$ cat config.mk
export PLATFORM = ihp-sg13g2
export DESIGN_NAME = fetch_unit
export DESIGN_NICKNAME = d
export VERILOG_FILES = /design/src/rtl/cpu_pkg.sv /design/src/rtl/fetch_unit.sv
export SDC_FILE = /design/constraint.sdc
export NUM_CORES = 1
export LEC_CHECK = 0
export BUFFER_PORTS_ARGS = -buffer_cell sg13g2_buf_4
export CORE_UTILIZATION = 45
export CTS_CLUSTER_DIAMETER = 120
export DETAILED_ROUTE_END_ITERATION = 10
export GPL_ROUTABILITY_DRIVEN = 0
export PLACE_DENSITY = 0.72
export SLEW_MARGIN = 20
export SYNTH_ARGS = -nofsm -noshare
export SYNTH_HDL_FRONTEND = slang
export SYNTH_SLANG_ARGS = --single-unit
$ cat constraint.sdc
create_clock -name clk -period 1.1 [get_ports clk]
set_input_delay 0 -clock clk [delete_from_list [all_inputs] [get_ports clk]]
set_output_delay 0 -clock clk [all_outputs]
set_load 0.02 [all_outputs]
$ cat src/rtl/cpu_pkg.sv
// Shared types and constants for the instruction fetch path.
package cpu_pkg;

    localparam int ADDR_W  = 8;
    localparam int INSTR_W = 24;
    localparam int OPC_W   = 4;
    localparam logic [OPC_W-1:0] HALT_OPC = 4'hF;

    typedef logic [ADDR_W-1:0]  addr_t;
    typedef logic [INSTR_W-1:0] instr_t;

    typedef enum logic {
        FETCH  = 1'b0,
        HALTED = 1'b1
    } fetch_state_t;

    function automatic logic [OPC_W-1:0] opcode(input instr_t instr);
        return instr[INSTR_W-1 -: OPC_W];
    endfunction

endpackage

$ cat src/rtl/fetch_unit.sv
// Sequential fetch: one instruction per cycle into a single output register, 1-cycle latency from PC.
// Backpressure: the register holds (and PC holds) while instr_valid && !instr_ready; redirect flushes it.
module fetch_unit
    import cpu_pkg::*;
(
    input  logic   clk,
    input  logic   reset,
    output addr_t  PC,
    input  instr_t Instr,
    output instr_t instr_out,
    output addr_t  instr_pc,
    output logic   instr_valid,
    input  logic   instr_ready,
    input  logic   redirect_valid,
    input  addr_t  redirect_target,
    output logic   halted
);

    fetch_state_t state_q, state_d;
    addr_t        pc_q, pc_d;
    instr_t       instr_q, instr_d;
    addr_t        ipc_q, ipc_d;
    logic         vld_q, vld_d;
    logic         slot_free;

    assign slot_free = !vld_q || instr_ready;

    always_ff @(posedge clk) begin
        if (reset) begin
            state_q <= FETCH;
            pc_q    <= '0;
            instr_q <= '0;
            ipc_q   <= '0;
            vld_q   <= 1'b0;
        end else begin
            state_q <= state_d;
            pc_q    <= pc_d;
            instr_q <= instr_d;
            ipc_q   <= ipc_d;
            vld_q   <= vld_d;
        end
    end

    always_comb begin
        state_d = state_q;
        pc_d    = pc_q;
        instr_d = instr_q;
        ipc_d   = ipc_q;
        vld_d   = vld_q;

        if (redirect_valid) begin
            // Pending instruction is dropped even if decode is accepting it this cycle.
            pc_d    = redirect_target;
            vld_d   = 1'b0;
            state_d = FETCH;
        end else begin
            unique case (state_q)
                FETCH: begin
                    if (slot_free) begin
                        instr_d = Instr;
                        ipc_d   = pc_q;
                        vld_d   = 1'b1;
                        if (opcode(Instr) == HALT_OPC) begin
                            state_d = HALTED;
                        end else begin
                            pc_d = pc_q + 1'b1;
                        end
                    end
                end
                HALTED: begin
                    if (instr_ready) begin
                        vld_d = 1'b0;
                    end
                end
                default: state_d = FETCH;
            endcase
        end
    end

    assign PC          = pc_q;
    assign instr_out   = instr_q;
    assign instr_pc    = ipc_q;
    assign instr_valid = vld_q;
    assign halted      = (state_q == HALTED);

endmodule
# Yosys cells after proc, flatten, opt, wreduce, memory -nomap -nowiden
# Index checks and enable logic that the tools add are counted.
word_totals:
  output_inout_bits: 42
  inputBits: 36
  wordCells: 30
  regBits: 42
op_classes:
  n_reduce_logical: 7
  eq_ne: 5
  addsub: 1
  n_bitwise: 2
  muxes: 10
op_table:
  columns: ["operator", "count"]
  rows:
  - ["$mux W8", 4]
  - ["$add A8 B1 Y8 const B", 1]
  - ["$ne A2 B2 Y1 const B", 4]
  - ["$reduce_and A3 Y1", 2]
  - ["$mux W1", 5]
  - ["$eq A4 B4 Y1 const B", 1]
  - ["$not A1 Y1", 2]
  - ["$pmux W1 S2", 1]
  - ["$reduce_and A2 Y1", 1]
  - ["$reduce_bool A2 Y1", 1]
  - ["$reduce_or A2 Y1", 1]
  - ["$logic_not A1 Y1", 1]
  - ["$logic_or A1 B1 Y1", 1]

# Depth between registers and ports, before layout
# Gate-level depths: netlist of the first run.
logic_depth:
  ltp_word: 5
  depth_mapped: 6
  mapped_depth_nobuf: 4

# Worst setup path before layout of the first run
# OpenSTA, ideal clock, no wires.
synth_timing:
  path_kind: "register to register"
  startpoint: "reg vld_q, in the netlist instr_valid"
  endpoint: "reg instr_q[10], in the netlist instr_out[10]"
  stages_incl_launch_ff: 7
  synth_period_minus_slack_ns: 0.961
  slack_ns: 0.139
  t_arrival_ns: 0.833
  path_buffers: 2
  required_ns: 0.972
  cell_sequence: "dfrbpq_1 > nor2b_2 > or3_2 > buf_8 > buf_8 > nand2_1 > a21oi_2"
synth_via:
  elab_chain_len: 3
synth_lines:
  columns: ["element", "line_no", "text"]
  rows:
  - ["start: declaration", "fetch_unit.sv:23", "logic vld_q, vld_d;"]
  - ["start signal: assignment", "fetch_unit.sv:40", "vld_q <= vld_d;"]
  - ["$logic_not A1 Y1", "fetch_unit.sv:26", "assign slot_free = !vld_q || instr_ready;"]
  - ["$logic_or A1 B1 Y1", "fetch_unit.sv:26", null]
  - ["$reduce_and A3 Y1 (no line)", null, null]
  - ["end signal: assignment", "fetch_unit.sv:38", "instr_q <= instr_d;"]
  - ["end: declaration", "fetch_unit.sv:21", "instr_t instr_q, instr_d;"]
# Every way passes these cells.
# A chain may end at the register's enable or synchronous reset.

# Final worst setup path of the first run
layout_timing:
  startpoint: "reg vld_q, in the netlist instr_valid"
  endpoint: "reg instr_q[21], in the netlist instr_out[21]"
# The elaborated chain is that of the path after synthesis.

==> summary.txt, run 1 <==
Timing
  • Remaining max-slew budget at the tightest pin: 89.9%
  • Achievable clock frequency: 991 MHz
  • Post-layout min period: 1010 ps
  • Total negative slack: 0 ps
  • Hold Vio Cnt, Final: 0
  • Number of pins exceeding their max-slew limit in the final report: 0
  • Max-fanout violation count: 0
  • Final setup violating endpoints: 0
  • Unrepaired setup endpoints after global routing: no
  • Final worst slack: 90.8 ps
  • Worst Skew: 3.28 ps
  • Actual transition at the worst max-transition pin: 253 ps
  • Crit share post-route: 91.7%

Clock network
  • Worst skew pair latency: 230 ps
  • Clock tree from TritonCTS: done
  • Largest buffer count on any clock path: 2
  • Clock slew at the register clock pins of the worst setup and hold paths: 50 ps
  • Num Clock Sinks: 42
  • Clock Root Buffer: sg13g2_buf_4
  • CTS buffer count: 9
  • Post-cts repair resize count: 0
  • H-tree lvl count: 3

Setup path
  • End of the worst register-to-register path: instr_out[21]$_SDFFE_PP0P_
  • Category of the worst setup path capture point: flop
  • Worst Setup Path Type: flop to flop
  • Register-to-register path setup slack: 90 ps
  • Depth of the most critical reg-to-reg path: 5
  • Slowest cell delay on critical path: 200 ps
  • Crit path required time: 1200 ps
  • Worst setup path end: instr_out[21]$_SDFFE_PP0P_
  • Maximum fanout count along the critical path: 8
  • Sort of element at the start of the critical path: flop
  • Slowest library cell on the worst path: sg13g2_dfrbpq_1
  • Worst reg2reg startpoint: instr_valid$_SDFFE_PP0P_
  • Critical Path, Cell by Cell: nor2b_2 > or3_2 > buf_2 > nand2_1 > a21oi_2
  • Arrival time at the worst endpoint: 1110 ps
  • First element of the critical path: instr_valid$_SDFFE_PP0P_

Power and ir drop
  • Switching part of the total power: 19.1%
  • Maximum ir drop on the vdd rail: 4170 uV
  • Part of the power in combinational logic: 15.5%
  • Static leakage: 202 nW
  • Internal Power: 2.76 mW
  • Flop pwr share: 64.6%
  • Overall power: 3.41 mW
  • Power dissipated by switching net loads: 652 uW
  • Power per unit of standard cell area: 566 mW/mm^2
  • Clock power frac: 19.9%

Run status
  • Result of the run: finished, final reports clean

Placed design
  • Total placed cells including tap cells: 334
  • Total of buffers placed on input and output ports: 77
  • Setup WS pre-CTS: 95.2 ps
  • Detailed-placement wirelength estimate: 6.44 mm

Logic synthesis
  • Mapped Avg Cell Area: 18.7 sq um
  • Area share of the largest cell type after synthesis: 52.1%
  • Seq cells post-synth: 42
  • Warnings from Yosys: 1
  • Flip-flop cell with the highest count after synthesis: sg13g2_dfrbpq_1
  • Synthesized instance count: 211
  • Netlist cell types: 27
  • Most area-consuming cells after synthesis: sg13g2_dfrbpq_1 52%, sg13g2_a21oi_2 11%, sg13g2_nand2_2 8.3%
  • Post-synthesis sequential area ratio: 52.1%
  • Ranking of synthesized cells by instance count: 42 x sg13g2_dfrbpq_1, 40 x sg13g2_nand2_1, 30 x sg13g2_a21oi_2, 30 x sg13g2_nand2_2, 12 x sg13g2_a21oi_1
  • Dominant cell type by area after synthesis: sg13g2_dfrbpq_1
  • Area of the mapped netlist: 0.00395 sq mm
  • Most instantiated library cell after synthesis: sg13g2_dfrbpq_1

Routing
  • Highest routed metal layer: Metal4
  • Routed wire length per instance: 22.2 um
  • Antenna-violating nets left: 0
  • Total wire length: 8.51 mm
  • Count of TritonRoute iterations in the first routing pass: 4
  • Sum of Metal3 wire segment lengths after detailed routing: 3.45 mm
  • Via-per-instance ratio: 4.93
  • Routed wire length on Metal4: 66 um
  • Via total after detailed routing: 1892
  • First-iteration detailed-routing DRC count: 80
  • Number of remaining DRC errors: 0
  • Routed length on Metal2: 5.00 mm

Layout
  • Non-Filler Instances: 384
  • Count of nets after finishing: 416
  • Diodes inserted: 0
  • Core utilization of the finished layout: 71.3%
  • Proportion of layout cells with a drive suffix above 1: 41.7%
  • Filler instances: 403
  • Synthesis-to-finish area growth: 52.5%

Worst hold path
  • Kind of path behind the tightest hold check: primary input to flop
  • Worst hold start: redirect_valid

Global routing
  • Global-route wire length before repair: 13.0 mm
  • Antenna violations before repair: 0
  • Largest net degree at the start of global routing: 9
  • Total routing usage reported by global routing: 7.26%
  • Number of global-route vias before repair: 2010
  • Total global routing overflow: 0

Die
  • I/O pin count: 78
  • Starting Density: 46.8%
  • DIE AREA: 0.0166 sq mm
  • Row count: 24
  • Die X: 129 um
  • Number of tap cells added at floorplan: 0
  • Die H: 129 um
  • Total core area: 0.00845 sq mm

Run
  • MaxCap Viol Count: 0
-- layout by cell type (no fill, tap or decap), types with 4 or more instances in the layout --
| master | count |
|---|---|
| sg13g2_buf_1 | 13 |
| sg13g2_buf_2 | 4 |
| sg13g2_inv_1 | 9 |
| sg13g2_tiehi | 42 |
| sg13g2_nand2_2 | 30 |
| sg13g2_a21oi_2 | 30 |
| sg13g2_dfrbpq_1 | 42 |
| sg13g2_nand3_1 | 4 |
| sg13g2_xnor2_1 | 4 |
| sg13g2_o21ai_1 | 4 |
| sg13g2_a21oi_1 | 12 |
| sg13g2_nand2_1 | 40 |
| sg13g2_buf_4 | 88 |
| sg13g2_dlygate4sd3_1 | 34 |
| sg13g2_nor2_1 | 4 |
-- metal layers --
layer,vias to the layer above,track usage [%]
Metal5,-,0
Metal4,0,0
Metal3,20,10.5
Metal1,1037,-
Metal2,835,19.7
-- registers in the layout (all words and copies together) (netlist names) --
name         flops
halted           1
instr_pc         8
instr_valid      1
PC               8
instr_out       24
-- per-stage QoR --
| step | hold slack [ps] | instance area [sq um] |
|---|---|---|
| 4_1_cts | 1.82 | 6000 |
| 3_5_place_dp | 167 | 5300 |
| 2_1_floorplan | 98.2 | 4250 |
| 6_report | 92.6 | 6020 |
| 5_1_grt | 83.8 | 6020 |
| 3_3_place_gp | 164 | 5300 |
-- layout make-up --
class | count | area [sq um] | area share [%]
clock buffers | 9 | 131 | 2.17
repair buffers | 131 | 1860 | 30.8
clock inverters | 6 | 32.7 | 0.542
inverters | 3 | 16.3 | 0.271
tie cells | 42 | 305 | 5.06
multi-input cells | 151 | 1630 | 27.0
flip-flops and latches | 42 | 2060 | 34.2
-- worst min-delay path by stage --
| stage | endpoint | slack (ps) | cells after the start |
|---|---|---|---|
| final | PC[0]$_SDFFE_PP0P_ | 90 | 4 |
| after global routing | instr_out[4]$_SDFFE_PP0P_ | 80 | 5 |
| after CTS | instr_valid$_SDFFE_PP0P_ | 2 | 3 |
| after detailed placement | instr_out[10]$_SDFFE_PP0P_ | 170 | 3 |
| after global placement | instr_out[10]$_SDFFE_PP0P_ | 160 | 3 |
| after floorplan | instr_out[3]$_SDFFE_PP0P_ | 100 | 2 |
-- critical path, delay by kind of cell, from the launching register on --
family,cells,cell delay (ps)
AOI/OAI and AO/OA,1,70
buffers and inverters,1,140
DFF,1,200
and+or+nand+nor,3,470
-- power groups by stage --
stage	registers [mW]	logic, mW	clock network, mW
floorplan	2.26	0.208	0
global placement	2.23	0.443	0
detailed placement	2.23	0.450	0
CTS	2.20	0.525	0.701
global route	2.21	0.568	0.775
finish	2.20	0.529	0.680
-- timing repair --
action	4_1_cts	5_1_grt
hold buffers	33	1
hold endpoints to repair	32	1
setup buffers	0	1
endpoints found under the setup margin	0	4
-- kinds of logic (layout without fill, tap and decap cells) --
| kind of cell | after synthesis | count (layout) | share of synthesized area, % |
|---|---|---|---|
| AO/OA/AOI/OAI | 46 | 46 | 14.7 |
| XOR/XNOR | 4 | 4 | 1.47 |
| buffers and inverters | 17 | 149 | 6.57 |
| flip-flops | 42 | 42 | 52.1 |
| multiplexers | 1 | 1 | 0.459 |
| other | 1 | 42 | 0.184 |
| AND/OR/NAND/NOR | 100 | 100 | 24.5 |
(Power assumes the default switching activity.)
==> inputs of run 2 (changes only) <==
--- a/config.mk
+++ b/config.mk
@@ -5,12 +5,14 @@
 export SDC_FILE = /design/constraint.sdc
 export NUM_CORES = 1
 export LEC_CHECK = 0
+export ABC_AREA = 1
+export ABC_CLOCK_PERIOD_IN_PS = 1100
 export BUFFER_PORTS_ARGS = -buffer_cell sg13g2_buf_4
 export CORE_UTILIZATION = 45
 export CTS_CLUSTER_DIAMETER = 120
 export DETAILED_ROUTE_END_ITERATION = 10
 export GPL_ROUTABILITY_DRIVEN = 0
-export PLACE_DENSITY = 0.72
+export PLACE_DENSITY = 0.74
 export SLEW_MARGIN = 20
 export SYNTH_ARGS = -nofsm -noshare
 export SYNTH_HDL_FRONTEND = slang
==> run 2 against run 1 <==
Against the previous run: clock skew about the same; wire length decreased by 6.7%; global-route usage increased by 0.24 points; combinational power increased by 3%; die area decreased by 7.4%; synthesized cell count increased by 1.9%; clock power decreased by 3.5%; setup slack improved by 9.0 ps.
==> summary.txt, run 2 <==
Run status
  • Result of the run: finished, final reports clean

Layout
  • Diodes inserted: 0 (unchanged)
  • Most frequent cells in the layout: 86 x sg13g2_buf_4, 47 x sg13g2_inv_1, 42 x sg13g2_dfrbpq_1, 42 x sg13g2_tiehi, 41 x sg13g2_a21oi_1
  • Proportion of layout cells with a drive suffix above 1: 26.2% (-15 points)
  • Synthesis-to-finish area growth: 60.2%
  • Commonest non-fill, non-tap cell in the layout: sg13g2_buf_4
  • Max reg flops: 24 (unchanged)
  • Count of nets after finishing: 421 (+1.2%)

Setup path
  • Register-to-register path setup slack: 120 ps (+30 ps)
  • Worst setup path end: PC[7]$_SDFFE_PP0P_
  • End of the worst register-to-register path: PC[7]$_SDFFE_PP0P_
  • Worst Setup Path Type: primary input to flop
  • Arrival time at the worst endpoint: 1100 ps (about the same)
  • Sort of element at the start of the critical path: primary input
  • Depth of the most critical reg-to-reg path: 6 (+1)
  • Maximum fanout count along the critical path: 5 (-3)
  • Crit path required time: 1200 ps (about the same)
  • Category of the worst setup path capture point: flop
  • Worst reg2reg startpoint: PC[0]$_SDFFE_PP0P_
  • First element of the critical path: Instr[20]

Clock network
  • Clock slew at the register clock pins of the worst setup and hold paths: 40 ps (about the same)
  • Post-CTS Setup Inserts: 0 (unchanged)
  • Clock Root Buffer: sg13g2_buf_4
  • Worst skew pair latency: 220 ps (about the same)
  • Num Clock Sinks: 42 (unchanged)
  • CTS buffer count: 9 (unchanged)
  • Largest buffer count on any clock path: 2 (unchanged)
  • H-tree lvl count: 3 (unchanged)
  • Clock tree from TritonCTS: done

Global routing
  • Fraction of Metal2 tracks used by global routing: 21.0% (+1.3 points)
  • Global-route wire length before repair: 12.8 mm (-1.2%)
  • Metal4 usage in global routing: 0% (unchanged)
  • Total global routing overflow: 0 (unchanged)
  • Total routing usage reported by global routing: 7.50% (+0.24 points)
  • Highest-utilization routing layer at the global route stage: Metal2
  • Number of global-route vias before repair: 1960 (-2.5%)
  • Antenna violations before repair: 0 (unchanged)
  • Metal3 demand-to-capacity share in global routing: 10.5% (-0.064 points)
  • Largest net degree at the start of global routing: 9 (unchanged)

Worst hold path
  • Kind of path behind the tightest hold check: primary input to flop

Logic synthesis
  • Area share of and/or/nand/nor cells after synthesis: 8.49% (-16 points)
  • Parity-gate share of the synthesized area counting xor and xnor cells: 0.818% (-0.65 points)
  • Area of the mapped netlist: 0.00355 sq mm (-10%)
  • Seq cells post-synth: 42 (unchanged)
  • Largest family of logic cells by synthesized area: compound AO/OA/AOI/OAI gates
  • Synthesized instance count: 215 (+1.9%)
  • Dominant cell type by area after synthesis: sg13g2_dfrbpq_1
  • Share of the synthesized area in compound gates (AO/OA/AOI/OAI): 21.8% (+7.1 points)
  • Mux share of post-synthesis cell area: 0% (-0.46 points)
  • Flip-flop cell with the highest count after synthesis: sg13g2_dfrbpq_1
  • Post-synthesis sequential area ratio: 58.0% (+5.9 points)
  • Warnings from Yosys: 1 (unchanged)
  • Most area-consuming cells after synthesis: sg13g2_dfrbpq_1 58%, sg13g2_a21oi_1 10%, sg13g2_o21ai_1 9.5%
  • Netlist cell types: 26 (-3.7%)
  • Area share of the largest cell type after synthesis: 58.0% (+5.9 points)
  • Mapped Avg Cell Area: 16.5 sq um (-12%)
  • Most instantiated library cell after synthesis: sg13g2_dfrbpq_1
  • Ranking of synthesized cells by instance count: 42 x sg13g2_dfrbpq_1, 41 x sg13g2_a21oi_1, 41 x sg13g2_inv_1, 37 x sg13g2_o21ai_1, 11 x sg13g2_nand2_1

Routing
  • Number of remaining DRC errors: 0 (unchanged)
  • Via-per-instance ratio: 4.87 (-1.1%)
  • Routed wire length per instance: 20.4 um (-7.9%)
  • Total wire length: 7.95 mm (-6.7%)
  • Antenna-violating nets left: 0 (unchanged)
  • First-iteration detailed-routing DRC count: 90 (+13%)
  • Count of TritonRoute iterations in the first routing pass: 4 (unchanged)
  • Via total after detailed routing: 1895 (+0.16%)

Timing
  • Achievable clock frequency: 1000 MHz (+0.90%)
  • Remaining max-slew budget at the tightest pin: 92.1% (+2.2 points)
  • Actual transition at the worst max-transition pin: 198 ps (-55.1 ps)
  • Hold Vio Cnt, Final: 0 (unchanged)
  • Worst Skew: 3.49 ps (+0.214 ps)
  • Max-fanout violation count: 0 (unchanged)
  • Number of pins exceeding their max-slew limit in the final report: 0 (unchanged)
  • Post-layout min period: 1000 ps (-8.99 ps)
  • Total negative slack: 0 ps (unchanged)
  • Unrepaired setup endpoints after global routing: no
  • Crit share post-route: 90.9% (-0.82 points)
  • Final setup violating endpoints: 0 (unchanged)

Placed design
  • Detailed-placement wirelength estimate: 5.97 mm (-7.4%)
  • Total of buffers placed on input and output ports: 77 (unchanged)

Die
  • Total core area: 0.00768 sq mm (-9.1%)
  • Number of tap cells added at floorplan: 0 (unchanged)
  • I/O pin count: 78 (unchanged)
  • Starting Density: 46.2% (-0.54 points)
  • Die X: 124 um (-3.8%)
  • Die H: 124 um (-3.8%)
  • DIE AREA: 0.0153 sq mm (-7.4%)
  • Row count: 23 (-4.2%)

Power and ir drop
  • Maximum ir drop on the vdd rail: 6680 uV (+60%)
  • Power per unit of standard cell area: 605 mW/mm^2 (+6.9%)
  • Overall power: 3.44 mW (+0.89%)
  • Static leakage: 173 nW (-15%)

Run
  • MaxCap Viol Count: 0 (unchanged)
[run 2: cell types whose count changed after synthesis, sizes merged, moves of 3 or more]
cell | before | now
nor4 | 5 | 0
xnor2 | 4 | 1
buf | 14 | 11
and4 | 3 | 0
or2 | 3 | 0
nand2 | 70 | 16
nor2 | 4 | 8
o21ai | 4 | 37
inv | 3 | 43
[run 2: layer usage]
| layer | wire, um | up-vias | part of all wire [%] |
|---|---|---|---|
| Metal3 | 3170 | 19 | 40 |
| Metal2 | 4670 | 842 | 59 |
| Metal5 | 0 | - | 0 |
| Metal4 | 100 | 0 | 1.3 |
| Metal1 | - | 1034 | - |
[run 2: power breakdown]
| part | internal [mW] | switching (mW) | total (mW) |
|---|---|---|---|
| sequential | 2.19 | 0.0458 | 2.24 |
| clock | 0.317 | 0.340 | 0.656 |
| combinational | 0.289 | 0.258 | 0.547 |
[run 2: logic make-up after synthesis]
family	after synthesis
compound gates	83
xor+xnor	2
buf+inv	54
flops	42
other cells	1
simple gates	33
[run 2: worst max-delay path, cell delays in order]
cell and delay, ps:
sg13g2_dlygate4sd3_1 350, sg13g2_buf_4 90, sg13g2_nand2_1 50, sg13g2_nor2_1 150
sg13g2_nor2_2 120, sg13g2_nor2_2 120, sg13g2_inv_1 70, sg13g2_nand2_2 40
sg13g2_nand2_2 40, sg13g2_a21oi_2 60
[run 2: repair_timing]
action	in CTS	in global routing
hold endpoints to repair	32	1
resized for setup	0	1
hold buffers	32	1
endpoints found under the setup margin	0	1
[run 2: cell type report]
class | count | area [sq um]
clock inverter | 6 | 32.7
sequential | 42 | 2060
clock buffer | 9 | 131
timing repair buffer | 129 | 1820
fill | 346 | 1990
tie | 42 | 305
multi-input combinational | 118 | 1100
inverter | 43 | 241
[run 2: worst min-delay path by stage]
stage | start | slack (ps) | cells past startpoint | endpoint
CTS | redirect_target[3] | 2 | 3 | PC[3]$_SDFFE_PP0P_
global route | redirect_valid | 10 | 3 | PC[5]$_SDFFE_PP0P_
floorplan | reset | 50 | 1 | PC[7]$_SDFFE_PP0P_
detailed placement | reset | 160 | 2 | PC[7]$_SDFFE_PP0P_
global placement | reset | 150 | 2 | PC[7]$_SDFFE_PP0P_
finish | redirect_valid | 10 | 3 | PC[5]$_SDFFE_PP0P_
[run 2: per-stage QoR]
stage | cells | util [%] | area, sq um | hold slack (ps) | worst slack, ps
after floorplan | 256 | - | 3850 | 49.9 | 172
after detailed placement | 341 | 64.9 | 4980 | 156 | 131
after global placement | 341 | 64.9 | 4980 | 154 | 192
after CTS | 388 | 73.8 | 5670 | 2.34 | 94.9
after global routing | 389 | 74.1 | 5690 | 12.8 | 9.67
final | 389 | 74.1 | 5690 | 13.8 | 99.8
==> inputs of run 3 (changes only) <==
--- a/config.mk
+++ b/config.mk
@@ -7,7 +7,8 @@
 export LEC_CHECK = 0
 export ABC_AREA = 1
 export ABC_CLOCK_PERIOD_IN_PS = 1100
-export BUFFER_PORTS_ARGS = -buffer_cell sg13g2_buf_4
+export BUFFER_PORTS_ARGS = -buffer_cell sg13g2_buf_2
+export CORE_MARGIN = 30
 export CORE_UTILIZATION = 45
 export CTS_CLUSTER_DIAMETER = 120
 export DETAILED_ROUTE_END_ITERATION = 10
==> run 3 against run 2 <==
Against the previous run: clock-buffer cell count unchanged; clock skew up 1.2 ps; via count down 0.53%; global-route usage fell by 2.0 points; sequential cell count did not move; sequential power about the same; combinational power down 15%; critical path type is now flop to flop; critical endpoint is now instr_pc[2]$_SDFFE_PP0P_.
==> summary.txt, run 3 (synthesized netlist as in run 2, its figures left out) <==
Global routing
  • Number of global-route vias before repair: 1920 (-2.0%)
  • Fraction of Metal2 tracks used by global routing: 15.5% (-5.5 points)
  • Highest-utilization routing layer at the global route stage: Metal2
  • Largest net degree at the start of global routing: 9 (unchanged)
  • Metal4 usage in global routing: 0% (unchanged)
  • Global-route wire length before repair: 13.1 mm (+2.0%)
  • Total global routing overflow: 0 (unchanged)
  • Metal3 demand-to-capacity share in global routing: 7.43% (-3.0 points)
  • Total routing usage reported by global routing: 5.50% (-2.0 points)
  • Antenna violations before repair: 0 (unchanged)

Clock network
  • CTS buffer count: 9 (unchanged)
  • Num Clock Sinks: 42 (unchanged)
  • Largest buffer count on any clock path: 2 (unchanged)
  • Worst skew pair latency: 220 ps (about the same)
  • Clock Root Buffer: sg13g2_buf_4
  • H-tree lvl count: 3 (unchanged)
  • Clock slew at the register clock pins of the worst setup and hold paths: 50 ps (about the same)
  • Clock tree from TritonCTS: done

Timing
  • Final setup violating endpoints: 0 (unchanged)
  • Actual transition at the worst max-transition pin: 206 ps (+8.29 ps)
  • Number of pins exceeding their max-slew limit in the final report: 0 (unchanged)
  • Worst Skew: 4.74 ps (+1.25 ps)
  • Achievable clock frequency: 981 MHz (-1.9%)
  • Post-layout min period: 1020 ps (+19.5 ps)
  • Max-fanout violation count: 0 (unchanged)
  • Hold Vio Cnt, Final: 0 (unchanged)
  • Remaining max-slew budget at the tightest pin: 91.8% (-0.33 points)
  • Crit share post-route: 92.7% (+1.8 points)

Placed design
  • Total of buffers placed on input and output ports: 77 (unchanged)
  • Detailed-placement wirelength estimate: 6.83 mm (+14%)
  • Placed inst area: 0.00456 sq mm (-8.5%)

Run
  • MaxCap Viol Count: 0 (unchanged)

Routing
  • Via total after detailed routing: 1885 (-0.53%)
  • First-iteration detailed-routing DRC count: 151 (+68%)
  • Via-per-instance ratio: 4.88 (+0.25%)
  • Routed wire length per instance: 23.2 um (+13%)
  • Number of remaining DRC errors: 0 (unchanged)
  • Count of TritonRoute iterations in the first routing pass: 4 (unchanged)
  • Total wire length: 8.94 mm (+13%)
  • Antenna-violating nets left: 0 (unchanged)

Layout
  • Count of nets after finishing: 418 (-0.71%)
  • Proportion of layout cells with a drive suffix above 1: 27.2% (+0.98 points)
  • Multi-input combinational cell area: 0.00111 sq mm (+0.33%)
  • Diodes inserted: 0 (unchanged)
  • Synthesis-to-finish area growth: 46.7%
  • Filler instances: 395 (+14%)
  • Commonest non-fill, non-tap cell in the layout: sg13g2_buf_2
  • Post-layout instance area: 0.00521 sq mm (-8.4%)
  • Max reg flops: 24 (unchanged)
  • Sequential cell area in the final layout: 0.00206 sq mm (unchanged)
  • Most frequent cells in the layout: 82 x sg13g2_buf_2, 47 x sg13g2_inv_1, 42 x sg13g2_dfrbpq_1, 42 x sg13g2_tiehi, 41 x sg13g2_a21oi_1

Setup path
  • Slowest library cell on the worst path: sg13g2_dfrbpq_1
  • Maximum fanout count along the critical path: 8 (+3)
  • Worst Setup Path Type: flop to flop
  • CP delay by family, top: buffers and inverters
  • Category of the worst setup path capture point: flop
  • Sort of element at the start of the critical path: flop
  • Arrival time at the worst endpoint: 1120 ps (+20 ps)
  • Critical Path, Cell by Cell: inv_1 > nand3_1 > buf_1 > buf_2 > buf_2 > buf_1 > a21oi_1
  • Slowest cell delay on critical path: 190 ps (-160 ps)
  • Crit path required time: 1200 ps (about the same)
  • Buffers plus inverters on the worst setup path: 5 (+2)

Worst hold path
  • Kind of path behind the tightest hold check: primary input to flop

Die
  • Starting Density: 46.2% (unchanged)
  • Total core area: 0.00768 sq mm (unchanged)
  • Number of tap cells added at floorplan: 0 (unchanged)
  • Die X: 149 um (+20%)
  • Die H: 149 um (+20%)
  • Row count: 23 (unchanged)
  • DIE AREA: 0.0221 sq mm (+44%)
  • I/O pin count: 78 (unchanged)

Power and ir drop
  • Static leakage: 187 nW (+8.3%)
  • Overall power: 3.36 mW (-2.3%)
  • Power per unit of standard cell area: 645 mW/mm^2 (+6.6%)
  • Maximum ir drop on the vdd rail: 5340 uV (-20%)

Run status
  • Result of the run: finished, final reports clean
## run 3: cell types whose count changed in the layout (fill, tap and decap cells not counted)
cell,previous run,this run
sg13g2_buf_2,3,82
sg13g2_buf_4,86,9
sg13g2_dlygate4sd3_1,33,28
sg13g2_nor2_1,6,5
sg13g2_nor2_2,2,3
## run 3: per-layer routing
layer | wire [um] | part of all wire (%)
Metal2 | 5390 | 60
Metal3 | 3410 | 38
Metal4 | 139 | 1.6
Metal5 | 0 | 0
## run 3: per-stage QoR
step	hold slack [ps]	cells	setup slack, ps	utilization, %	TNS, ps
after floorplan	49.9	256	172	-	0
after global placement	176	340	117	59.4	0
after detailed placement	175	340	83.1	59.4	0
after CTS	4.00	383	70.9	67.4	0
after global routing	9.48	386	-7.32	67.8	-9.42
final	10.2	386	80.3	67.8	0
## run 3: path summary, 6_finish.rpt
check	startpoint	end	slack, ps	cells past startpoint
worst min-delay path	redirect_target[0]	PC[0]$_SDFFE_PP0P_	10	3
worst max register to register	halted$_SDFF_PP0_	instr_pc[2]$_SDFFE_PP0P_	80	7
worst min register to register	instr_out[6]$_SDFFE_PP0P_	instr_out[6]$_SDFFE_PP0P_	290	2
worst max-delay path	halted$_SDFF_PP0_	instr_pc[2]$_SDFFE_PP0P_	80	7
## run 3: where the power goes
part	internal (mW)	switching [mW]	total [mW]
Combinational	0.208	0.258	0.467
Clock	0.317	0.343	0.660
Sequential	2.19	0.0425	2.23
## run 3: final cells by class
type	instances	share of cell area, %
flip-flops and latches	42	39.5
repair buffers	126	25.6
multi-input cells	118	21.3
tie cells	42	5.85
inverters	43	4.63
clock buffers	9	2.51
clock inverters	6	0.627
## run 3: worst register-to-register path: stages, from the launching register on
cell,delay [ps]
sg13g2_dfrbpq_1,190
sg13g2_inv_1,70
sg13g2_nand3_1,130
sg13g2_buf_1,110
sg13g2_buf_2,110
sg13g2_buf_2,120
sg13g2_buf_1,90
sg13g2_a21oi_1,70
## run 3: timing repair
action                     CTS  global route
setup buffers                0             3
setup endpoints to repair    0             9
hold buffers                28             0
hold endpoints to repair    31             0
gates resized for setup      0             2
